**src/rtl/dmem_req_ctrl.sv**
```systemverilog
// dmem_req_ctrl
//   Data-memory request controller between the MEM stage and the dmem bus.
//   Accepts one load or store from the MEM stage at a time and issues it as a
//   single valid/ready bus request. It holds the pipeline until the response
//   returns and converts bus errors and response timeouts into access-fault
//   traps.
// Ports
//   CLK, RST_N                     clock (rising edge), async active-low reset
//   REQ_VALID/WE/ADDR/WMASK/WDATA  MEM-stage request (mask/data from store_unit)
//   FLUSH                          abandon the current request
//   STALL                          hold the MEM stage
//   RSP_VALID/RDATA/TRAP_VALID/TRAP_MCAUSE  one-cycle completion report
//   DMEM_REQ_VALID/READY, DMEM_ADDR/WE/WMASK/WDATA  bus request channel
//   DMEM_RSP_VALID/RDATA/ERR       bus response channel
module dmem_req_ctrl #(
  parameter int unsigned TIMEOUT_CYCLES = 255
) (
  input  logic        CLK,
  input  logic        RST_N,
  input  logic        REQ_VALID,
  input  logic        REQ_WE,
  input  logic [31:0] REQ_ADDR,
  input  logic [3:0]  REQ_WMASK,
  input  logic [31:0] REQ_WDATA,
  input  logic        FLUSH,
  output logic        STALL,
  output logic        RSP_VALID,
  output logic [31:0] RSP_RDATA,
  output logic        RSP_TRAP_VALID,
  output logic [30:0] RSP_TRAP_MCAUSE,
  output logic        DMEM_REQ_VALID,
  input  logic        DMEM_REQ_READY,
  output logic [31:0] DMEM_ADDR,
  output logic        DMEM_WE,
  output logic [3:0]  DMEM_WMASK,
  output logic [31:0] DMEM_WDATA,
  input  logic        DMEM_RSP_VALID,
  input  logic [31:0] DMEM_RSP_RDATA,
  input  logic        DMEM_RSP_ERR
);

  localparam int unsigned CW = $clog2(TIMEOUT_CYCLES + 1);
  localparam logic [CW-1:0] CNT_LIMIT = CW'(TIMEOUT_CYCLES);

  localparam logic [30:0] TRAP_CODE_LOAD_ACCESS_FAULT  = 31'd5;
  localparam logic [30:0] TRAP_CODE_STORE_ACCESS_FAULT = 31'd7;

  localparam logic [1:0] ST_IDLE  = 2'd0;
  localparam logic [1:0] ST_REQ   = 2'd1;
  localparam logic [1:0] ST_WAIT  = 2'd2;
  localparam logic [1:0] ST_DRAIN = 2'd3;

  logic [1:0]    state_q, state_d;
  logic [31:0]   addr_q, addr_d;
  logic          we_q, we_d;
  logic [3:0]    wmask_q, wmask_d;
  logic [31:0]   wdata_q, wdata_d;
  logic [CW-1:0] cnt_q, cnt_d;
  logic          rsp_valid_q, rsp_valid_d;
  logic [31:0]   rsp_rdata_q, rsp_rdata_d;
  logic          rsp_trap_q, rsp_trap_d;
  logic [30:0]   rsp_mcause_q, rsp_mcause_d;

  logic          idle_accept;
  logic [CW-1:0] cnt_inc;
  logic [30:0]   fault_code;
  logic          unused_addr_lsb;

  // Byte offset is not needed on the word-addressed bus.
  assign unused_addr_lsb = ^REQ_ADDR[1:0];

  // A store with an empty mask is misaligned; store_unit raises that trap itself.
  assign idle_accept = (state_q == ST_IDLE) & REQ_VALID & ~FLUSH &
                       ~(REQ_WE & (REQ_WMASK == 4'h0));

  assign cnt_inc    = (cnt_q == CNT_LIMIT) ? cnt_q : cnt_q + CW'(1);
  assign fault_code = we_q ? TRAP_CODE_STORE_ACCESS_FAULT : TRAP_CODE_LOAD_ACCESS_FAULT;

  always_comb begin
    state_d      = state_q;
    addr_d       = addr_q;
    we_d         = we_q;
    wmask_d      = wmask_q;
    wdata_d      = wdata_q;
    cnt_d        = cnt_q;
    rsp_valid_d  = 1'b0;
    rsp_rdata_d  = '0;
    rsp_trap_d   = 1'b0;
    rsp_mcause_d = '0;
    case (state_q)
      ST_IDLE: begin
        if (idle_accept) begin
          addr_d  = {REQ_ADDR[31:2], 2'b00};
          we_d    = REQ_WE;
          wmask_d = REQ_WE ? REQ_WMASK : 4'h0;
          wdata_d = REQ_WE ? REQ_WDATA : 32'h0;
          state_d = ST_REQ;
        end
      end
      ST_REQ: begin
        if (DMEM_REQ_READY) begin
          cnt_d   = '0;
          // Flushed in the accept cycle: the bus still owes a response, so drain it.
          state_d = FLUSH ? ST_DRAIN : ST_WAIT;
        end else if (FLUSH) begin
          state_d = ST_IDLE;
        end
      end
      ST_WAIT: begin
        cnt_d = cnt_inc;
        if (FLUSH) begin
          state_d = DMEM_RSP_VALID ? ST_IDLE : ST_DRAIN;
        end else if (DMEM_RSP_VALID) begin
          state_d      = ST_IDLE;
          rsp_valid_d  = 1'b1;
          rsp_rdata_d  = we_q ? 32'h0 : DMEM_RSP_RDATA;
          rsp_trap_d   = DMEM_RSP_ERR;
          rsp_mcause_d = DMEM_RSP_ERR ? fault_code : '0;
        end else if (cnt_inc == CNT_LIMIT) begin
          state_d      = ST_DRAIN;
          rsp_valid_d  = 1'b1;
          rsp_trap_d   = 1'b1;
          rsp_mcause_d = fault_code;
        end
      end
      ST_DRAIN: begin
        if (DMEM_RSP_VALID) begin
          state_d = ST_IDLE;
        end
      end
      default: state_d = ST_IDLE;
    endcase
  end

  always_ff @(posedge CLK or negedge RST_N) begin
    if (!RST_N) begin
      state_q      <= ST_IDLE;
      addr_q       <= '0;
      we_q         <= 1'b0;
      wmask_q      <= '0;
      wdata_q      <= '0;
      cnt_q        <= '0;
      rsp_valid_q  <= 1'b0;
      rsp_rdata_q  <= '0;
      rsp_trap_q   <= 1'b0;
      rsp_mcause_q <= '0;
    end else begin
      state_q      <= state_d;
      addr_q       <= addr_d;
      we_q         <= we_d;
      wmask_q      <= wmask_d;
      wdata_q      <= wdata_d;
      cnt_q        <= cnt_d;
      rsp_valid_q  <= rsp_valid_d;
      rsp_rdata_q  <= rsp_rdata_d;
      rsp_trap_q   <= rsp_trap_d;
      rsp_mcause_q <= rsp_mcause_d;
    end
  end

  assign STALL           = (state_q == ST_REQ) | (state_q == ST_WAIT) | idle_accept;
  assign RSP_VALID       = rsp_valid_q;
  assign RSP_RDATA       = rsp_rdata_q;
  assign RSP_TRAP_VALID  = rsp_trap_q;
  assign RSP_TRAP_MCAUSE = rsp_mcause_q;
  assign DMEM_REQ_VALID  = (state_q == ST_REQ);
  assign DMEM_ADDR       = addr_q;
  assign DMEM_WE         = we_q;
  assign DMEM_WMASK      = wmask_q;
  assign DMEM_WDATA      = wdata_q;

endmodule

```
**config.mk**
```make
export PLATFORM = asap7
export DESIGN_NAME = dmem_req_ctrl
export DESIGN_NICKNAME = d
export VERILOG_FILES = /design/src/rtl/dmem_req_ctrl.sv
export SDC_FILE = /design/constraint.sdc
export NUM_CORES = 1
export LEC_CHECK = 0
export BUFFER_PORTS_ARGS = -buffer_cell BUFx2_ASAP7_75t_R
export CAP_MARGIN = 30
export CORE_ASPECT_RATIO = 1.4
export CORE_MARGIN = 0.75
export CORE_UTILIZATION = 50
export CORNER = WC
export CTS_CLUSTER_SIZE = 14
export DETAILED_ROUTE_END_ITERATION = 16
export PLACE_DENSITY = 0.82
export REMOVE_ABC_BUFFERS = 1
export SYNTH_ARGS = -nofsm -noshare
export SYNTH_HDL_FRONTEND = slang
export SYNTH_SLANG_ARGS = --single-unit
export TNS_END_PERCENT = 100
```
**constraint.sdc**
```tcl
# times in ps, capacitances in fF
create_clock -name CLK -period 640 [get_ports CLK]
set_input_delay 160 -clock CLK [delete_from_list [all_inputs] [get_ports CLK]]
set_output_delay 160 -clock CLK [all_outputs]
set_load 1 [all_outputs]
```
==> results by group, run 1 <==
Finish
  – Number of nets in the layout: 928
  – Proportion of layout cells with a drive suffix above 1: 34.5%
  – Area growth from synthesis to layout: 29.4%
  – Fill cell total of the finished layout: 771
  – Total inserted antenna cells: 0
  – Final core utilization: 65.2%
  – Final non-filler cell total: 931

STA
  – Remaining max-slew budget at the tightest pin: 26.8%
  – Share of the cycle needed by the critical path after routing: 91.0%
  – Final hold viol count: 0
  – Pins Over Slew Limit: 0
  – Total Neg Setup Slack: 0 ps
  – Setup repair after global routing missed its margin: no
  – Number of endpoints failing setup at the final stage: 0
  – F_max: 1720 MHz
  – Post-layout minimum cycle time: 582 ps
  – Worst hold slack after final layout: 77.8 ps
  – Fin Clk Skew: 8.09 ps
  – Worst-margin pin slew: 234 ps

Power
  – Power Dens Cells: 5430 nW/um^2
  – Worst vdd rail ir drop: 0.00242 V
  – Total leakage power: 923 nW
  – NetSw: 0.000180 W
  – Sequential fraction of design power: 43.5%
  – Internal power contribution: 0.000338 W
  – Logic pwr share: 40.6%
  – Switching portion of total power: 34.7%
  – Clock share of power: 15.9%

Critical path
  – Endpoint class of the critical path: output port
  – Type of the worst setup path: reg2out
  – Startpoint type of the worst setup path: flip-flop
  – Worst path required time: 480 ps
  – Max Fanout on Critical Path: 8
  – Worst path arrival time: 422 ps
  – Register-to-register setup slack: 125 ps

Floorplan
  – Std-Cell Core Area: 147 sq um
  – Height of the chip: 15.9 um
  – Num ports: 244
  – Width of the chip: 11.8 um
  – Starting Density: 50.4%
  – Die Area: 187 sq um
  – Number of core rows: 53

Synth
  – Cells taking the most area after synthesis: DFFASRHQNx1_ASAP7_75t_R, AO21x1_ASAP7_75t_R, INVx1_ASAP7_75t_R, BUFx2_ASAP7_75t_R, AND4x1_ASAP7_75t_R
  – Yosys cell types: 30
  – Syn Std Cell Area: 74.0 sq um
  – Proportion of synthesized chip area in sequential cells: 57.4%
  – Number of synthesis warnings: 1
  – Area share of the largest cell type after synthesis: 57.4%
  – Dominant cell type by area after synthesis: DFFASRHQNx1_ASAP7_75t_R
  – Cells after synthesis: 516
  – Avg Inst Size Synth: 0.143 sq um
  – Number of synthesized register bits: 112

Detailed routing
  – Via count of the routed design: 5693
  – Via/cell ratio: 6.11
  – Total iterations of the first detailed-routing run: 3
  – DRC violation count after routing: 0
  – Average routed wire per standard cell: 1.76 um
  – Final routed wirelength across all metal layers: 1640 um
  – Number of violations reported at the end of detailed-routing iteration 0: 160
  – Count of nets left with antenna violations after detail routing: 0

GRT
  – Wire length of the first global-routing pass: 2570 um
  – Overflow after GRT: 0
  – Via count of the first global-routing pass: 5469
  – Maximum number of pins on one net before global-route repair: 70
  – Total Routing Usage GR: 10.5%

Clocking
  – Maximum clock insertion buffer count: 2
  – CTS tree: built
  – Number of post-CTS setup repair buffers: 0
  – Clock-pin slew on the worst setup and hold paths: 48 ps
  – Sink Count: 112
  – CTS hold repair buffers: 0
  – CTS resizes: 0
  – Clock insertion delay at the later pin of the skew report: 97 ps
  – Clk root buf: BUFx4_ASAP7_75t_R
  – CTS HTree Levels: 3
  – TritonCTS Buffers: 9

Run
  – Maximum Capacitance Violations: 0

Placement
  – Placed insts: 915
  – Post-detail-place hpwl: 1230 um
  – Routability congestion estimate from global placement: 0.579
  – Count of port buffers added during placement: 211

Worst hold path
  – Worst hold-check path type: in2reg

Run status
  – Status: finished clean
[worst paths after layout]
path                       startpoint        endpoint  depth (start not counted)
setup / recovery           state_q[1]           STALL                          4
hold / removal                  FLUSH       RSP_VALID                          2
setup reg to reg           state_q[0]   DMEM_WDATA[8]                          5
hold reg to reg              cnt_q[4]        cnt_q[4]                          1
max in group asynchronous       RST_N  DMEM_WDATA[31]                          2
min in group asynchronous       RST_N    DMEM_ADDR[5]                          1
[cells by family after synthesis]
group	count (synthesis)	synth area share, %
buffers and inverters	177	13.8
other	2	0.118
AO/OA/AOI/OAI	92	12.0
flip-flops	112	57.4
AND/OR/NAND/NOR	133	16.7
[synthesized netlist by cell type]
cell type	number
OAI22x1_ASAP7_75t_R	2
BUFx6f_ASAP7_75t_R	6
NOR2x1_ASAP7_75t_R	3
AOI22x1_ASAP7_75t_R	3
INVx2_ASAP7_75t_R	1
BUFx3_ASAP7_75t_R	5
TIEHIx1_ASAP7_75t_R	1
OR5x1_ASAP7_75t_R	2
AND4x2_ASAP7_75t_R	1
AND2x2_ASAP7_75t_R	36
TIELOx1_ASAP7_75t_R	1
BUFx4f_ASAP7_75t_R	1
AO21x1_ASAP7_75t_R	68
AND3x1_ASAP7_75t_R	32
AO32x1_ASAP7_75t_R	2
NAND2x1_ASAP7_75t_R	10
OAI21x1_ASAP7_75t_R	3
INVx1_ASAP7_75t_R	110
NOR3x1_ASAP7_75t_R	1
OA211x2_ASAP7_75t_R	2
AOI211x1_ASAP7_75t_R	2
OR2x2_ASAP7_75t_R	2
OR4x1_ASAP7_75t_R	3
AND4x1_ASAP7_75t_R	35
OA21x2_ASAP7_75t_R	3
DFFASRHQNx1_ASAP7_75t_R	112
OR3x1_ASAP7_75t_R	8
BUFx2_ASAP7_75t_R	54
AO21x2_ASAP7_75t_R	5
AOI21x1_ASAP7_75t_R	2
[through the flow]
stage          total power (W)  area (sq um)  setup slack [ps]
2_1_floorplan         0.000355          74.8              -271
3_3_place_gp          0.000437          94.1              75.5
3_5_place_dp          0.000441          94.1              66.2
4_1_cts               0.000521          95.8              55.6
5_1_grt               0.000539          95.8              40.5
6_report              0.000520          95.8              57.8
[layer usage]
layer	share of wire [%]	routed length, um	GRT usage, %
M7	0	0	0
M6	0	0	0
M5	7.2	117	4.35
M4	14	233	4.88
M3	48	787	21.1
M2	30	497	21.6
[cell type report]
class	instances	area, sq um	area share (%)
repair buffers	219	16.2	17.0
inverters	111	4.87	5.08
tie cells	142	6.21	6.49
well taps	106	3.09	3.23
clock inverters	5	0.496	0.518
flip-flops and latches	112	42.5	44.3
multi-input cells	225	21.2	22.2
clock buffers	11	1.17	1.22
[cells in the final DEF, fill, tap and decap left out]
cell / n
BUFx3_ASAP7_75t_R: 1
OAI22x1_ASAP7_75t_R: 2
AOI211x1_ASAP7_75t_R: 2
OR4x1_ASAP7_75t_R: 3
BUFx5_ASAP7_75t_R: 2
NOR2x1_ASAP7_75t_R: 3
BUFx8_ASAP7_75t_R: 1
AND4x2_ASAP7_75t_R: 1
BUFx6f_ASAP7_75t_R: 2
DFFASRHQNx1_ASAP7_75t_R: 112
BUFx2_ASAP7_75t_R: 214
INVx2_ASAP7_75t_R: 1
INVx5_ASAP7_75t_R: 2
AO21x1_ASAP7_75t_R: 68
BUFx4_ASAP7_75t_R: 10
INVx4_ASAP7_75t_R: 2
OR5x1_ASAP7_75t_R: 2
AND2x2_ASAP7_75t_R: 36
NAND2x1_ASAP7_75t_R: 10
OR3x1_ASAP7_75t_R: 8
AO21x2_ASAP7_75t_R: 5
AOI22x1_ASAP7_75t_R: 3
OR2x2_ASAP7_75t_R: 2
NOR3x1_ASAP7_75t_R: 1
TIEHIx1_ASAP7_75t_R: 112
AND4x1_ASAP7_75t_R: 35
TIELOx1_ASAP7_75t_R: 30
OA21x2_ASAP7_75t_R: 3
OAI21x1_ASAP7_75t_R: 3
AOI21x1_ASAP7_75t_R: 2
OA211x2_ASAP7_75t_R: 2
INVx6_ASAP7_75t_R: 1
AO32x1_ASAP7_75t_R: 2
INVx1_ASAP7_75t_R: 110
AND3x1_ASAP7_75t_R: 32
[worst max-delay path, cell delays in order (launching register included)]
cell                     delay [ps]
DFFASRHQNx1_ASAP7_75t_R         133
INVx1_ASAP7_75t_R                60
AND2x2_ASAP7_75t_R               56
OR3x1_ASAP7_75t_R                44
BUFx2_ASAP7_75t_R                32
[flip-flops by register name, summed over array words and instances, names as in the netlist, 2 cells and up]
register         cells
RSP_RDATA           32
DMEM_WDATA          32
DMEM_ADDR           30
RSP_TRAP_MCAUSE      2
DMEM_WMASK           4
state_q              2
cnt_q                8
[power groups by stage]
stage               logic [W]  registers (W)  clock network (W)
finish               0.000211       0.000226          0.0000826
global route         0.000223       0.000228          0.0000877
CTS                  0.000212       0.000226          0.0000833
detailed placement   0.000210       0.000231                  0
global placement     0.000207       0.000229                  0
floorplan            0.000128       0.000227                  0
(Power assumes the default switching activity.)
==> run 2: changes to the inputs <==
--- a/config.mk
+++ b/config.mk
@@ -14,6 +14,7 @@
 export CTS_CLUSTER_SIZE = 14
 export DETAILED_ROUTE_END_ITERATION = 16
 export PLACE_DENSITY = 0.82
+export RECOVER_POWER = 100
 export REMOVE_ABC_BUFFERS = 1
 export SYNTH_ARGS = -nofsm -noshare
 export SYNTH_HDL_FRONTEND = slang
==> run 2 against run 1 <==
The flow now finishes with violations (max-slew violations). Via count decreased by 0.46%. Count of clock-buffer cells in the layout unchanged. Sequential share of layout area increased by 0.088 points. Largest cell class unchanged.
==> results by group, run 2 (synthesized netlist as in run 1, its figures left out) <==
Critical path
  – Worst path required time: 480 ps (about the same)
  – Register-to-register setup slack: 87 ps (-38 ps)
  – Type of the worst setup path: reg2out
  – Worst r2r path cells: 5 (unchanged)
  – Worst path arrival time: 423 ps (about the same)
  – Endpoint class of the critical path: output port
  – End of the worst register-to-register path: DMEM_WDATA[8]
  – Worst R2R Start: state_q[0]
  – Max Fanout on Critical Path: 8 (unchanged)
  – Startpoint type of the worst setup path: flip-flop

Clocking
  – CTS tree: built
  – Number of post-CTS setup repair buffers: 0 (unchanged)
  – Maximum clock insertion buffer count: 2 (unchanged)
  – Clock-pin slew on the worst setup and hold paths: 47 ps (about the same)
  – CTS HTree Levels: 3 (unchanged)
  – Clock insertion delay at the later pin of the skew report: 97 ps (about the same)
  – CTS resizes: 0 (unchanged)
  – CTS hold repair buffers: 0 (unchanged)
  – Sink Count: 112 (unchanged)
  – TritonCTS Buffers: 9 (unchanged)
  – Clk root buf: BUFx4_ASAP7_75t_R

STA
  – F_max: 1720 MHz (about the same)
  – Setup repair after global routing missed its margin: no
  – Final hold viol count: 0 (unchanged)
  – Final critical-path setup slack: 57.3 ps (-0.490 ps)
  – Number of endpoints failing setup at the final stage: 0 (unchanged)
  – Share of the cycle needed by the critical path after routing: 91.0% (about the same)
  – Fin Clk Skew: 7.81 ps (-0.280 ps)
  – Worst-margin pin slew: 421 ps (+187 ps)
  – Post-layout minimum cycle time: 583 ps (+0.490 ps)
  – Total Neg Setup Slack: 0 ps (unchanged)
  – Remaining max-slew budget at the tightest pin: -31.5% (-58 points)
  – Pins Over Slew Limit: 63 (+63)

Finish
  – Fill cell total of the finished layout: 771 (unchanged)
  – Total inserted antenna cells: 0 (unchanged)
  – Final non-filler cell total: 931 (unchanged)
  – Leading cell type in the layout, fill and taps excluded: BUFx2_ASAP7_75t_R
  – Most used cells in the layout excluding fill and tap cells: BUFx2_ASAP7_75t_R, DFFASRHQNx1_ASAP7_75t_R, TIEHIx1_ASAP7_75t_R
  – Number of nets in the layout: 928 (unchanged)
  – Proportion of layout cells with a drive suffix above 1: 34.5% (unchanged)
  – Area growth from synthesis to layout: 29.1%

Detailed routing
  – Final routed wirelength across all metal layers: 1630 um (-0.31%)
  – Total iterations of the first detailed-routing run: 4 (+1)
  – Via count of the routed design: 5667 (-0.46%)
  – Average routed wire per standard cell: 1.75 um (-0.31%)
  – Number of violations reported at the end of detailed-routing iteration 0: 129 (-19%)
  – Count of nets left with antenna violations after detail routing: 0 (unchanged)
  – DRC violation count after routing: 0 (unchanged)
  – Via/cell ratio: 6.09 (-0.46%)

Worst hold path
  – Worst min-delay path startpoint: FLUSH
  – Worst hold-check path type: in2reg
  – Instance count along the most critical hold path: 2 (unchanged)
  – Worst-case hold path end point: RSP_VALID

Floorplan
  – Starting Density: 50.4% (unchanged)
  – Die Area: 187 sq um (unchanged)
  – Num ports: 244 (unchanged)
  – Std-Cell Core Area: 147 sq um (unchanged)
  – Width of the chip: 11.8 um (unchanged)
  – Number of core rows: 53 (unchanged)
  – Height of the chip: 15.9 um (unchanged)

Run status
  – Failing checks: max-slew violations
  – Status: finished, violations left

GRT
  – Via count of the first global-routing pass: 5469 (unchanged)
  – Wire length of the first global-routing pass: 2570 um (unchanged)
  – Overflow after GRT: 0 (unchanged)
  – Maximum number of pins on one net before global-route repair: 70 (unchanged)
  – Total Routing Usage GR: 10.5% (unchanged)

Placement
  – Routability congestion estimate from global placement: 0.579 (unchanged)
  – Placed insts: 915 (unchanged)
  – Post-detail-place hpwl: 1230 um (unchanged)
  – Count of port buffers added during placement: 211 (unchanged)
  – Worst slack after detailed placement: 66.2 ps (unchanged)

Run
  – Maximum Capacitance Violations: 0 (unchanged)

Power
  – Total leakage power: 918 nW (-0.55%)
  – Overall power consumption: 0.000519 W (about the same)
  – Power Dens Cells: 5430 nW/um^2 (+0.12%)
  – Worst vdd rail ir drop: 0.00242 V (-0.15%)
-- run 2: cell types whose count changed in the layout (fill, tap and decap cells not counted) --
cell | previous run | this run
BUFx3_ASAP7_75t_R | 1 | 0
BUFx4_ASAP7_75t_R | 10 | 9
BUFx2_ASAP7_75t_R | 214 | 218
BUFx6f_ASAP7_75t_R | 2 | 0
-- run 2: where the power goes --
group	switching (W)	total (W)	leakage [nW]	internal [W]
combinational	0.000105	0.000211	660	0.000106
sequential	0.0000222	0.000226	230	0.000203
clock	0.0000532	0.0000825	27.6	0.0000292
-- run 2: worst max-delay path by stage --
stage,to,slack (ps),start,cells after the start
floorplan,DMEM_ADDR[2],-271,REQ_WMASK[3],3
global placement,DMEM_ADDR[2],75,FLUSH,7
detailed placement,DMEM_ADDR[2],66,FLUSH,7
CTS,STALL,56,state_q[1],4
global route,STALL,40,state_q[1],4
finish,STALL,57,state_q[1],4
-- run 2: stage by stage --
| stage | cell area, sq um | utilization, % | hold slack [ps] |
|---|---|---|---|
| 6_report | 95.6 | 65.1 | 78.2 |
| 5_1_grt | 95.6 | 65.1 | 72.8 |
| 4_1_cts | 95.8 | 65.2 | 76.5 |
| 3_5_place_dp | 94.1 | 64.1 | 100 |
| 3_3_place_gp | 94.1 | 64.1 | 95.5 |
| 2_1_floorplan | 74.8 | - | 92.2 |
-- run 2: layer usage --
layer	wire length, um	track usage (%)	vias up
M1	-	-	2068
M2	498	21.6	2926
M3	779	21.1	541
M4	236	4.88	132
M5	117	4.35	0
M6	0	0	0
M7	0	0	-
-- run 2: area by class of cell --
type,instances,area [sq um],share of cell area (%)
Tap cell,106,3.09,3.23
Clock inverter,5,0.496,0.519
Clock buffer,11,1.17,1.22
Tie cell,142,6.21,6.50
Sequential cell,112,42.5,44.4
Timing Repair Buffer,219,16.1,16.8
Inverter,111,4.87,5.09
Multi-Input combinational cell,225,21.2,22.2
-- run 2: worst max-delay path: stages (launching register included) --
cell                     delay, ps
DFFASRHQNx1_ASAP7_75t_R        133
INVx1_ASAP7_75t_R               60
AND2x2_ASAP7_75t_R              56
OR3x1_ASAP7_75t_R               44
BUFx2_ASAP7_75t_R               32
